[config.mk]
export PLATFORM = asap7
export DESIGN_NAME = linked_list_fifo_drain
export DESIGN_NICKNAME = d
export VERILOG_FILES = /design/src/rtl/linked_list_fifo_drain_pkg.sv /design/src/rtl/linked_list_fifo_drain_rr.sv /design/src/rtl/linked_list_fifo_drain.sv
export SDC_FILE = /design/constraint.sdc
export NUM_CORES = 1
export LEC_CHECK = 0
export ABC_AREA = 1
export BUFFER_PORTS_ARGS = -buffer_cell BUFx4_ASAP7_75t_R
export CORE_MARGIN = 0.75
export CORE_UTILIZATION = 31
export CORNER = TC
export CTS_BUF_LIST = BUFx4_ASAP7_75t_R BUFx8_ASAP7_75t_R
export DETAILED_ROUTE_END_ITERATION = 10
export PLACE_DENSITY = 0.56
export SYNTH_ARGS = -nofsm -noshare
export SYNTH_HDL_FRONTEND = slang
export SYNTH_SLANG_ARGS = --single-unit
[constraint.sdc]
# times in ps, capacitances in fF
create_clock -name clk -period 840 [get_ports clk]
set_clock_uncertainty 15 [all_clocks]
set_input_delay 126 -clock clk [delete_from_list [all_inputs] [get_ports clk]]
set_output_delay 126 -clock clk [all_outputs]
set_load 10 [all_outputs]
[src/rtl/linked_list_fifo_drain_pkg.sv]
// Shared definitions for the linked-list FIFO drain engine and its helpers.
package linked_list_fifo_drain_pkg;

   typedef enum logic [0:0] {
      IDLE  = 1'b0,
      BURST = 1'b1
   } drain_state_e;

   // Number of bits needed to represent x (never less than 1)
   function automatic int unsigned log2(input int unsigned x);
      int unsigned n;
      n = 1;
      for (int unsigned i = 1; i < 32; i++) begin
         if ((x >> i) != 0) n = i + 1;
      end
      return n;
   endfunction

   // Occupancy counter width for a FIFO of the given total depth
   function automatic int unsigned cnt_w_of(input int unsigned depth);
      return log2(depth - 1) + 1;
   endfunction

   // Queue index width for the given number of queues
   function automatic int unsigned fw_of(input int unsigned fifos);
      return log2(fifos - 1);
   endfunction

endpackage

[src/rtl/linked_list_fifo_drain_rr.sv]
// Combinational round-robin finder: first eligible entry at or after ptr.
module linked_list_fifo_drain_rr #(
   parameter int unsigned N  = 8,
   parameter int unsigned IW = 3
) (
   input  logic [N-1:0]  eligible,
   input  logic [IW-1:0] ptr,
   output logic          hit,
   output logic [IW-1:0] index
);

   // Walk N offsets from ptr, wrapping at N-1 so unused codes are never visited
   always_comb begin
      int unsigned k;
      hit   = 1'b0;
      index = '0;
      k     = 0;
      for (int unsigned off = 0; off < N; off++) begin
         k = 32'(ptr) + off;
         if (k >= N) k = k - N;
         if (!hit && eligible[IW'(k)]) begin
            hit   = 1'b1;
            index = IW'(k);
         end
      end
   end

endmodule

[src/rtl/linked_list_fifo_drain.sv]
// Weighted round-robin consumer for linked_list_fifo: pops queues, absorbs the
// pop-to-data latency and presents a valid/ready stream tagged with the queue.
module linked_list_fifo_drain
   import linked_list_fifo_drain_pkg::*;
#(
   parameter  int unsigned WIDTH   = 8,
   parameter  int unsigned DEPTH   = 32,
   parameter  int unsigned FIFOS   = 8,
   parameter  int unsigned QUANTUM = 4,
   localparam int unsigned CNT_W   = cnt_w_of(DEPTH),
   localparam int unsigned FW      = fw_of(FIFOS)
) (
   input  logic                   rst,
   input  logic                   clk,
   input  logic [FIFOS-1:0]       drain_en,
   input  logic [FIFOS*CNT_W-1:0] ll_count,
   output logic                   ll_pop,
   output logic [FW-1:0]          ll_pop_fifo,
   input  logic [WIDTH-1:0]       ll_q,
   output logic                   out_valid,
   input  logic                   out_ready,
   output logic [WIDTH-1:0]       out_data,
   output logic [FW-1:0]          out_fifo,
   output logic                   busy
);

   localparam int unsigned BC_W = log2(QUANTUM);

   typedef struct packed {
      logic [FW-1:0]    fifo;
      logic [WIDTH-1:0] data;
   } entry_t;

   drain_state_e     state_q, state_d;
   logic [FW-1:0]    ptr_q, search_ptr;
   logic [FW-1:0]    grant_q, grant_d;
   logic [BC_W-1:0]  burst_q, burst_d;
   logic             inflight_q;
   logic [FW-1:0]    inflight_fifo_q;

   entry_t           buf_q [2];
   logic             wr_ptr_q, rd_ptr_q;
   logic [1:0]       occ_q;
   logic             wr_en, rd_en;

   logic [CNT_W-1:0] cnt [FIFOS];
   logic [CNT_W-1:0] eff [FIFOS];
   logic [FIFOS-1:0] dec, eligible, underflow;

   logic             credit, burst_go;
   logic             rr_hit;
   logic [FW-1:0]    rr_index;
   logic             pop_c;
   logic [FW-1:0]    pop_fifo_c;

   // Eligibility: enabled and non-empty once last cycle's pop is taken off the lagging count
   always_comb begin
      for (int unsigned k = 0; k < FIFOS; k++) begin
         cnt[k]       = ll_count[k*CNT_W +: CNT_W];
         dec[k]       = inflight_q && (inflight_fifo_q == FW'(k));
         eff[k]       = cnt[k] - CNT_W'(dec[k]);
         eligible[k]  = drain_en[k] && (eff[k] != '0);
         underflow[k] = dec[k] && (cnt[k] == '0);
      end
   end

   // A pop needs a free buffer slot counting the word still in flight
   assign credit = (occ_q + {1'b0, inflight_q}) < 2'd2;

   // Burst continuation, and the pointer the idle search starts from this cycle
   always_comb begin
      burst_go   = (state_q == BURST) && eligible[grant_q] && (burst_q < BC_W'(QUANTUM));
      search_ptr = ptr_q;
      if ((state_q == BURST) && !burst_go)
         search_ptr = (grant_q == FW'(FIFOS - 1)) ? '0 : grant_q + FW'(1);
   end

   linked_list_fifo_drain_rr #(
      .N  (FIFOS),
      .IW (FW)
   ) u_rr (
      .eligible (eligible),
      .ptr      (search_ptr),
      .hit      (rr_hit),
      .index    (rr_index)
   );

   // Next state and pop decision; a finished burst falls straight into the idle search
   always_comb begin
      state_d    = state_q;
      grant_d    = grant_q;
      burst_d    = burst_q;
      pop_c      = 1'b0;
      pop_fifo_c = '0;
      if (burst_go) begin
         if (credit) begin
            pop_c      = 1'b1;
            pop_fifo_c = grant_q;
            burst_d    = burst_q + BC_W'(1);
         end
      end else begin
         state_d = IDLE;
         if (credit && rr_hit) begin
            pop_c      = 1'b1;
            pop_fifo_c = rr_index;
            grant_d    = rr_index;
            burst_d    = BC_W'(1);
            state_d    = BURST;
         end
      end
   end

   // Arbiter state and in-flight pop tracking
   always_ff @(posedge clk or posedge rst) begin
      if (rst) begin
         state_q         <= IDLE;
         ptr_q           <= '0;
         grant_q         <= '0;
         burst_q         <= '0;
         inflight_q      <= 1'b0;
         inflight_fifo_q <= '0;
      end else begin
         state_q         <= state_d;
         ptr_q           <= search_ptr;
         grant_q         <= grant_d;
         burst_q         <= burst_d;
         inflight_q      <= pop_c;
         inflight_fifo_q <= pop_fifo_c;
      end
   end

   assign wr_en = inflight_q;
   assign rd_en = out_valid & out_ready;

   // Two-entry output buffer capturing the FIFO read data one cycle after each pop
   always_ff @(posedge clk or posedge rst) begin
      if (rst) begin
         buf_q[0] <= '0;
         buf_q[1] <= '0;
         wr_ptr_q <= 1'b0;
         rd_ptr_q <= 1'b0;
         occ_q    <= '0;
      end else begin
         if (wr_en) begin
            buf_q[wr_ptr_q] <= '{fifo: inflight_fifo_q, data: ll_q};
            wr_ptr_q        <= ~wr_ptr_q;
         end
         if (rd_en) rd_ptr_q <= ~rd_ptr_q;
         occ_q <= occ_q + {1'b0, wr_en} - {1'b0, rd_en};
      end
   end

   assign ll_pop      = pop_c & ~rst;
   assign ll_pop_fifo = rst ? '0 : pop_fifo_c;
   assign out_valid   = (occ_q != 2'd0);
   assign out_data    = buf_q[rd_ptr_q].data;
   assign out_fifo    = buf_q[rd_ptr_q].fifo;
   assign busy        = inflight_q | out_valid;

   // The lagging count always still includes a word popped last cycle
   a_no_underflow: assert property (@(posedge clk) disable iff (rst) underflow == '0);

   // Credit keeps a landing word from ever meeting a full buffer
   a_no_overflow: assert property (@(posedge clk) disable iff (rst)
                                   !(wr_en && !rd_en && (occ_q == 2'd2)));

endmodule

==> metrics.md, run 1 <==
| Metric | Value |
|---|---|
| DRT iter0 DRCs | `59` |
| Fin Hold WS | `around 46 ps` |
| DP Worst Slack | `roughly 5.7 ps` |
| Area of the mapped netlist | `~60 sq um` |
| CTS Sinks | `40` |
| CTS tree | `built` |
| Dominant synthesized flop cell | `DFFASRHQNx1` |
| Global-route wire length before repair | `between 2000 and 2500 um` |
| Status | `finished clean` |
| Gr usage total | `6.82%` |
| Overflow left after global routing | `0` |
| Slew Limit Fails | `0` |
| H-tree depth | `2` |
| Ys async rst share | `100%` |
| Max_slew headroom | `between 30 and 40%` |
| Clock transition at path regs | `22 ps` |
| Vias in the first global route | `between 4000 and 5000` |
| Worst slew pin tran | `211 ps` |
| Arr. time, crit path | `670 ps` |
| Fin crit share | `96.6%` |
| Vias | `4831` |
| Maxcap violations | `0` |
| Clock root buffer | `BUFx4` |
| M2 WL | `approximately 530 um` |
| Pre-antenna DRT Iters | `2` |
| WL/cell | `1.69 um` |
| Yosys warns | `1` |
| Final Hold Fails | `0` |
| Leading cell type in the layout, fill and taps excluded | `BUFx4` |
| Placed Area | `about 75 sq um` |
| Nets@finish | `between 700 and 800` |
| Seq/Total Area, Yosys | `between 20% and 30%` |
| P&R area growth vs syn | `32.1%` |
| Layout fillers | `between 900 and 1000` |
| M3 routed WL | `about 700 um` |
| Die ar. | `roughly 240 sq um` |
| Post-layout minimum cycle time | `between 800 and 900 ps` |
| Initial Utilization | `around a third` |
| Share of layout cells above drive strength 1 | `about a third` |
| HP Class | `flop to flop` |
| Via density | `slightly above 6` |
| Core outline area | `about 190 sq um` |
| DR top layer | `M5` |
| Synth Register Bits | `40` |
| Buffer depth of the longest clock path | `2` |
| Crit start category | `flop` |
| Total CTS buffers | `5` |
| I/O pin cnt | `84` |
| XOR/XNOR share of the synthesized area | `2.94%` |
| Setup violators final | `0` |
| Pin count of the biggest net entering global routing | `slightly above 40` |
| Routed wl M4 | `approximately 65 um` |
| Design Area, Final | `between 70 and 80 sq um` |
| Die width | `15.4 um` |
| Compound-gate portion of the synthesized area | `a little under a third` |
| Largest family of logic cells by synthesized area | `simple AND/OR/NAND/NOR gates` |
| Inserted Diodes | `0` |
| FP Rows | `51` |
| # port buffers | `83` |
| Hpwl dp | `roughly 1100 um` |
| FMAX | `between 1000 and 1500 MHz` |
| Critical path required time | `approximately 700 ps` |
| Maximum fanout along the worst path | `8` |
| Area share of and/or/nand/nor cells after synthesis | `between 30% and 40%` |
| Critical path type | `flop to output pin` |
| Post-synthesis adder-cell area fraction | `0%` |
| Remaining DRCs | `0` |
| Worst skew pair latency | `~55 ps` |
| Cells after Synth | `about 510` |
| Final worst slack | `~29 ps` |
| Most frequent cells in the layout | `BUFx4 (87), INVx1 (73), OAI21x1 (69), NAND2x1 (66), NOR2x1 (61)` |
| Synth cell types | `26` |
| Hold_buf cts | `0` |
| Crit. End Element | `output pin` |
| Mapped Avg Cell Area | `between 0.1 and 0.15 sq um` |
| RePlAce Congestion | `around 0.56` |
| DRT Wirelength | `around 1300 um` |
| Antenna viol nets, final | `0` |
| Die H | `around 15 um` |
-- Yosys cell counts (10+ instances only) --
cell type,instances,share of area [%]
NOR2x1,64,9.3
NAND3x1,14,3.7
DFFASRHQNx1,40,25
AND3x1,15,2.2
BUFx2,12,1.5
NOR2x2,10,2.4
AOI21x1,47,9.1
INVx1,79,5.7
OAI21x1,69,13
AO21x1,29,4.2
OA21x2,15,2.5
NAND2x1,71,10
-- stage by stage --
step	util, %	cells	setup TNS [ps]
final	41.5	789	0
after detailed placement	39.0	750	0
after global routing	41.5	789	-1.40
after floorplan	-	552	0
after CTS	40.3	770	0
after global placement	39.0	750	0
-- sequential cells by signal (all words and copies together), names as in the netlist --
name,count
state_q,1
inflight_q,1
burst_q,3
ptr_q,3
grant_q,3
wr_ptr_q,1
inflight_fifo_q,3
buf_q,22
occ_q,2
rd_ptr_q,1
-- area by class of cell --
class	instances	area, sq um	share of cell area, %
clock buffers	8	0.889	1.12
tie cells	40	1.75	2.20
repair buffers	144	14.5	18.3
flip-flops and latches	40	15.2	19.1
inverters	80	3.60	4.54
well taps	102	2.97	3.75
multi-input cells	375	40.5	51.0
-- per-layer routing --
| layer | GRT usage (%) | vias to the layer above |
|---|---|---|
| M1 | - | 1951 |
| M2 | 15.4 | 2639 |
| M3 | 14.8 | 190 |
| M4 | 1.03 | 51 |
| M5 | 1.60 | 0 |
| M6 | 0 | 0 |
| M7 | 0 | - |
-- worst paths after layout --
kind	cells past startpoint	to	startpoint	slack, ps
setup / recovery	25	ll_pop_fifo[1]	inflight_q	29
hold / removal	1	burst_q[1]	burst_q[1]	46
setup reg to reg	24	inflight_fifo_q[1]	inflight_q	203
hold reg to reg	1	burst_q[1]	burst_q[1]	46
max in group asynchronous	3	ptr_q[0]	rst	660
min in group asynchronous	3	buf_q[0]	rst	99
-- cells by family (layout without fill, tap and decap cells) --
logic type                Yosys count  in the layout
and+or+nand+nor                   201            201
xor gates and xnor gates           11             11
DFF                                40             40
other                               1             40
buffers and inverters              97            232
AOI/OAI and AO/OA                 163            163
-- timing repair --
item                                   4_1_cts  5_1_grt
resized for setup                            9       22
pin swaps                                    8       30
setup endpoints to repair                    3        4
setup buffers                               12       20
gates cloned                                 0        0
endpoints found under the hold margin        0        0
-- worst max-delay path: stages, from the launching register on --
cell and delay (ps):
DFFASRHQNx1 82, NOR2x2 34, BUFx3 27, NAND3x1 10, AOI21x1 21, NAND2x2 15
NAND2x1 16, NOR2x1 14, AOI21x1 19, AOI21x1 29, NAND2x1 29, NAND2x2 22
XOR2x2 45, INVx2 11, BUFx3 22, OAI21x1 9, NAND2x1 12, NAND2x1 24
NOR3x1 33, NAND2x1 29, AOI21x1 15, AOI21x1 17, NAND2x1 12, OAI21x1 17
AOI21x1 16, BUFx6f 25
Power of run 1 is not shown: default switching activity piles up to over one toggle a cycle in this logic, so the estimate is an artifact.
==> run 2, diff against run 1 <==
Settings changed: RECOVER_POWER set to 100.
==> run 2 against run 1 <==
Worst hold slack is essentially flat. Non-clock buffer count unchanged. Final area shrank 0.57%. First-iteration DRC count stayed put. Global-route usage unchanged. Via count down 0.29%. Highest routed layer unchanged.
==> metrics.md, run 2 (synthesis gave the netlist of run 1 again) <==
| Metric | Value |
|---|---|
| Final Hold Fails | `0 (unchanged)` |
| WL/cell | `1.69 um (about the same)` |
| CP max stage cell | `DFFASRHQNx1 (unchanged)` |
| Total CTS buffers | `5 (unchanged)` |
| Fin crit share | `96.4% (was 96.6%)` |
| Clock transition at path regs | `22 ps (about the same)` |
| Status | `finished clean (unchanged)` |
| I/O pin cnt | `84 (unchanged)` |
| FMAX | `1230 MHz (about the same)` |
| Die width | `15.4 um (unchanged)` |
| Remaining DRCs | `0 (unchanged)` |
| Share of layout cells above drive strength 1 | `32.2% (unchanged)` |
| M2 WL | `529 um (was 527 um)` |
| Pre-antenna DRT Iters | `2 (unchanged)` |
| Initial Utilization | `31.4% (unchanged)` |
| Design Area, Final | `78.9 sq um (was 79.4 sq um)` |
| Hpwl dp | `1090 um (unchanged)` |
| DRT iter0 DRCs | `59 (unchanged)` |
| Buf/Inv on CP | `4 (unchanged)` |
| Maximum fanout along the worst path | `8 (unchanged)` |
| Vias in the first global route | `4721 (unchanged)` |
| Die H | `15.4 um (unchanged)` |
| Max incr delay on CP | `82 ps (about the same)` |
| RePlAce Congestion | `0.558 (unchanged)` |
| Layout fillers | `967 (was 955)` |
| Worst skew pair latency | `55 ps (about the same)` |
| Worst slew pin tran | `211 ps (about the same)` |
| Top reg by flops | `buf_q (unchanged)` |
| FP Rows | `51 (unchanged)` |
| Most frequent cells in the layout | `INVx1 (73), BUFx4 (73), OAI21x1 (69), NAND2x1 (66), NOR2x1 (61) (was BUFx4 (87), INVx1 (73), OAI21x1 (69), NAND2x1 (66), NOR2x1 (61))` |
| Critical path required time | `699 ps (about the same)` |
| CTS tree | `built (unchanged)` |
| H-tree depth | `2 (unchanged)` |
| DR top layer | `M5 (unchanged)` |
| Pin count of the biggest net entering global routing | `41 (unchanged)` |
| DP Worst Slack | `5.74 ps (unchanged)` |
| Die ar. | `238 sq um (unchanged)` |
| Crit start category | `flop (unchanged)` |
| Crit. End Element | `output pin (unchanged)` |
| CTS Sinks | `40 (unchanged)` |
| Maxcap violations | `0 (unchanged)` |
| Buffer depth of the longest clock path | `2 (unchanged)` |
| Overflow left after global routing | `0 (unchanged)` |
| Final worst slack | `29.9 ps (was 28.9 ps)` |
| DRT Wirelength | `1330 um (about the same)` |
| Slew Limit Fails | `0 (unchanged)` |
| Via density | `6.11 (was 6.12)` |
| Critical path type | `flop to output pin (unchanged)` |
| Nets@finish | `753 (unchanged)` |
| M3 routed WL | `697 um (was 698 um)` |
| HP Class | `flop to flop (unchanged)` |
| Routed wl M4 | `65 um (unchanged)` |
| # port buffers | `83 (unchanged)` |
| Inserted Diodes | `0 (unchanged)` |
| Post-layout minimum cycle time | `810 ps (was 811 ps)` |
| Setup TNS | `0 ps (unchanged)` |
| Setup violators final | `0 (unchanged)` |
| Arr. time, crit path | `669 ps (was 670 ps)` |
| P&R area growth vs syn | `31.3% (was 32.1%)` |
| Antenna viol nets, final | `0 (unchanged)` |
| Clock root buffer | `BUFx4 (unchanged)` |
| Placed Area | `74.6 sq um (unchanged)` |
| Finished Core Util | `41.3% (was 41.5%)` |
| Vias | `4817 (was 4831)` |
| Core outline area | `191 sq um (unchanged)` |
| CP delay by family, top | `simple AND/OR/NAND/NOR gates (unchanged)` |
| Max reg flops | `22 (unchanged)` |
| Global-route wire length before repair | `2190 um (unchanged)` |
| Gr usage total | `6.82% (unchanged)` |
| Max_slew headroom | `34.1% (was 33.9%)` |
-- run 2: through the flow --
stage,hold slack (ps),instances
after detailed placement,47.1,750
after CTS,46.7,770
final,46.0,789
after floorplan,44.6,552
after global routing,49.8,789
after global placement,46.0,750
-- run 2: worst paths after layout --
check	from	endpoint	cells past startpoint	slack (ps)
min in group asynchronous	rst	buf_q[0]	3	114
hold reg to reg	burst_q[1]	burst_q[1]	1	46
setup / recovery	inflight_q	ll_pop_fifo[1]	25	30
max in group asynchronous	rst	grant_q[1]	3	638
setup reg to reg	inflight_fifo_q[2]	burst_q[1]	25	204
hold / removal	burst_q[1]	burst_q[1]	1	46
-- run 2: cell type report --
type / count / area, sq um / share of cell area, %
multi-input combinational: 375 / 40.5 / 51.3
sequential: 40 / 15.2 / 19.2
timing repair buffer: 144 / 14.1 / 17.8
inverter: 80 / 3.60 / 4.56
tap: 102 / 2.97 / 3.77
tie: 40 / 1.75 / 2.22
clock buffer: 8 / 0.889 / 1.13
-- run 2: what timing repair did --
action	4_1_cts	5_1_grt
resized for setup	9	22
pin swaps	8	30
hold buffers	0	0
setup buffers	12	20
setup endpoints to repair	3	4
-- run 2: routing by layer --
metal	up-vias	global-route usage [%]
M1	1951	-
M2	2622	15.4
M3	193	14.8
M4	51	1.03
M5	0	1.60
M6	0	0
M7	-	0
Power of run 2 is left out for the same reason.
==> run 3, diff against run 2 <==
Clock period 840 ps to 1000 ps, I/O delays scaled along.
==> run 3 against run 2 <==
Die area did not move. Count of clock-buffer cells in the layout fell by 3. Final cell count fell by 6.5%. Global-route usage fell by 0.34 points. Critical path depth fell by 2. Final area fell by 7.7%. Setup slack improved by 20 ps. Critical endpoint is now ll_pop_fifo[0]. Via count fell by 6.7%. Sequential share of layout area rose by 1.6 points. First-iteration DRC count rose by 51%. Routed wire length fell by 5.3%.
==> metrics.md, run 3 (synthesis gave the netlist of run 1 again) <==
| Metric | Value |
|---|---|
| Final Hold Fails | `0 (unchanged)` |
| Clock root buffer | `BUFx4 (unchanged)` |
| Buf/Inv on CP | `3 (was 4)` |
| Clock transition at path regs | `24 ps (was 22 ps)` |
| Crit. End Element | `output pin (unchanged)` |
| Status | `finished clean (unchanged)` |
| Register area | `15.2 sq um (unchanged)` |
| Critical Path Start | `inflight_fifo_q[2] (was inflight_q)` |
| Maximum fanout along the worst path | `8 (unchanged)` |
| P&R area growth vs syn | `21.2% (was 31.3%)` |
| Overflow left after global routing | `0 (unchanged)` |
| Pre-antenna DRT Iters | `6 (was 2)` |
| Worst skew pair latency | `56 ps (was 55 ps)` |
| WL/cell | `1.71 um (was 1.69 um)` |
| Via density | `6.09 (was 6.11)` |
| CP endpoint | `ll_pop_fifo[0] (was ll_pop_fifo[1])` |
| CTS Sinks | `40 (unchanged)` |
| Core outline area | `191 sq um (unchanged)` |
| CTS tree | `built (unchanged)` |
| Multi-input logic area | `39.9 sq um (was 40.5 sq um)` |
| DRT iter0 DRCs | `89 (was 59)` |
| Post-layout minimum cycle time | `roughly 950 ps` |
| Fin cells | `738 (was 789)` |
| Nets@finish | `702 (was 753)` |
| Arr. time, crit path | `785 ps (was 669 ps)` |
| DP Worst Slack | `52.2 ps (was 5.74 ps)` |
| Die ar. | `238 sq um (unchanged)` |
| Inserted Diodes | `0 (unchanged)` |
| Hold path depth | `1 (unchanged)` |
| Top reg by flops | `buf_q (unchanged)` |
| Vias in the first global route | `4373 (was 4721)` |
| Slew Limit Fails | `0 (unchanged)` |
| Remaining DRCs | `0 (unchanged)` |
| Critical path type | `flop to output pin (unchanged)` |
| RePlAce Congestion | `0.566 (was 0.558)` |
| I/O pin cnt | `84 (unchanged)` |
| Die H | `15.4 um (unchanged)` |
| Layout fillers | `977 (was 967)` |
| Worst slew pin tran | `212 ps (was 211 ps)` |
| Leading cell type in the layout, fill and taps excluded | `INVx1` |
| Setup violators final | `0 (unchanged)` |
| Buffer depth of the longest clock path | `2 (unchanged)` |
| Crit start category | `flop (unchanged)` |
| Critical R2R Capture | `inflight_fifo_q[1] (was burst_q[1])` |
| # port buffers | `83 (unchanged)` |
| Die width | `15.4 um (unchanged)` |
| CP Depth | `23 (was 25)` |
| Total CTS buffers | `5 (unchanged)` |
| Worst r2r src | `inflight_fifo_q[2] (unchanged)` |
| Crit path cell chain | `INVx2 > NOR2x2 > AOI21x1 > NOR2x1 > AOI21x1 > NAND2x1 > NAND3x1 > OAI21x1 > OAI21x1 > NAND2x1 > NAND2x2 > INVx1 > XOR2x2 > AOI21x1 > NOR2x2 > NAND3x2 > NOR2x2 > NAND3x2 > OAI21x1 > NOR2x2 > NAND2x1 > AOI21x1 > BUFx2` |
| Critical path required time | `835 ps (was 699 ps)` |
| FP Rows | `51 (unchanged)` |
| Fin crit share | `a little over nine tenths` |
| DRT Wirelength | `1260 um (was 1330 um)` |
| Reg-to-reg slack, setup | `284 ps (was 204 ps)` |
| Global-route wire length before repair | `2060 um (was 2190 um)` |
| Final worst slack | `50.0 ps (was 29.9 ps)` |
| H-tree depth | `2 (unchanged)` |
| FMAX | `1050 MHz` |
| Vias | `4493 (was 4817)` |
| Reg2Reg Depth | `23 (was 25)` |
| Hpwl dp | `1060 um (was 1090 um)` |
| CP max stage cell | `DFFASRHQNx1 (unchanged)` |
| Pin count of the biggest net entering global routing | `40 (was 41)` |
| Setup TNS | `0 ps (unchanged)` |
| Placed cell count | `728 (was 750)` |
| Max_slew headroom | `33.9% (was 34.1%)` |
| Gr usage total | `6.48% (was 6.82%)` |
| Most frequent cells in the layout | `INVx1 (79), NAND2x1 (72), BUFx4 (71), OAI21x1 (69), NOR2x1 (64) (was INVx1 (73), BUFx4 (73), OAI21x1 (69), NAND2x1 (66), NOR2x1 (61))` |
| Initial Utilization | `31.4% (unchanged)` |
| HP Class | `flop to flop (unchanged)` |
| Maxcap violations | `0 (unchanged)` |
| Max reg flops | `22 (unchanged)` |
| Unrepaired setup endpoints after global routing | `no` |
| CP delay by family, top | `simple AND/OR/NAND/NOR gates (unchanged)` |
| Max incr delay on CP | `80 ps (was 82 ps)` |
| Share of layout cells above drive strength 1 | `24.2% (was 32.2%)` |
| Antenna viol nets, final | `0 (unchanged)` |
==> run 3: cell types whose count changed in the layout (fill, tap and decap cells not counted), moves of 2 or more <==
cell and change:
BUFx2 +3, BUFx3 -41, BUFx4 -2, BUFx6f -13
INVx1 +6, INVx2 -5, NAND2x1 +6, NAND2x2 -6
NOR2x1 +3, NOR2x2 -3
==> run 3: layout make-up <==
cell class,instances,area share (%)
clock buffers,5,0.701
clock inverters,3,0.300
inverters,80,4.82
multi-input cells,375,54.8
flip-flops and latches,40,20.8
well taps,102,4.08
tie cells,40,2.40
repair buffers,93,12.1
==> run 3: metrics by stage <==
step           hold WS, ps  util (%)  instance area, sq um
2_1_floorplan         44.6         -                  61.8
3_3_place_gp          46.3      37.9                  72.5
3_5_place_dp          47.7      37.9                  72.5
4_1_cts               46.8      38.3                  73.2
5_1_grt               48.2      38.1                  72.8
6_report              46.6      38.1                  72.8
==> run 3: how the worst min path moves through the flow <==
stage / end / slack [ps] / startpoint
2_1_floorplan: burst_q[1] / 45 / burst_q[1]
3_3_place_gp: burst_q[1] / 46 / burst_q[1]
3_5_place_dp: burst_q[1] / 48 / burst_q[1]
4_1_cts: burst_q[1] / 47 / burst_q[1]
5_1_grt: burst_q[1] / 48 / burst_q[1]
6_report: burst_q[1] / 47 / burst_q[1]
==> run 3: layer usage <==
| layer | global-route usage, % | part of all wire, % | wire, um | vias up |
|---|---|---|---|---|
| M4 | 1.31 | 5.8 | 73 | 49 |
| M1 | - | - | - | 1849 |
| M7 | 0 | 0 | 0 | - |
| M6 | 0 | 0 | 0 | 0 |
| M3 | 13.5 | 51 | 640 | 170 |
| M2 | 14.9 | 40 | 507 | 2425 |
| M5 | 1.59 | 3.3 | 42 | 0 |
==> run 3: what timing repair did <==
action	CTS	global route
setup endpoints to repair	0	3
resized for setup	0	2
setup buffers	0	2
hold buffers	0	0
Power of run 3 is left out for the same reason.
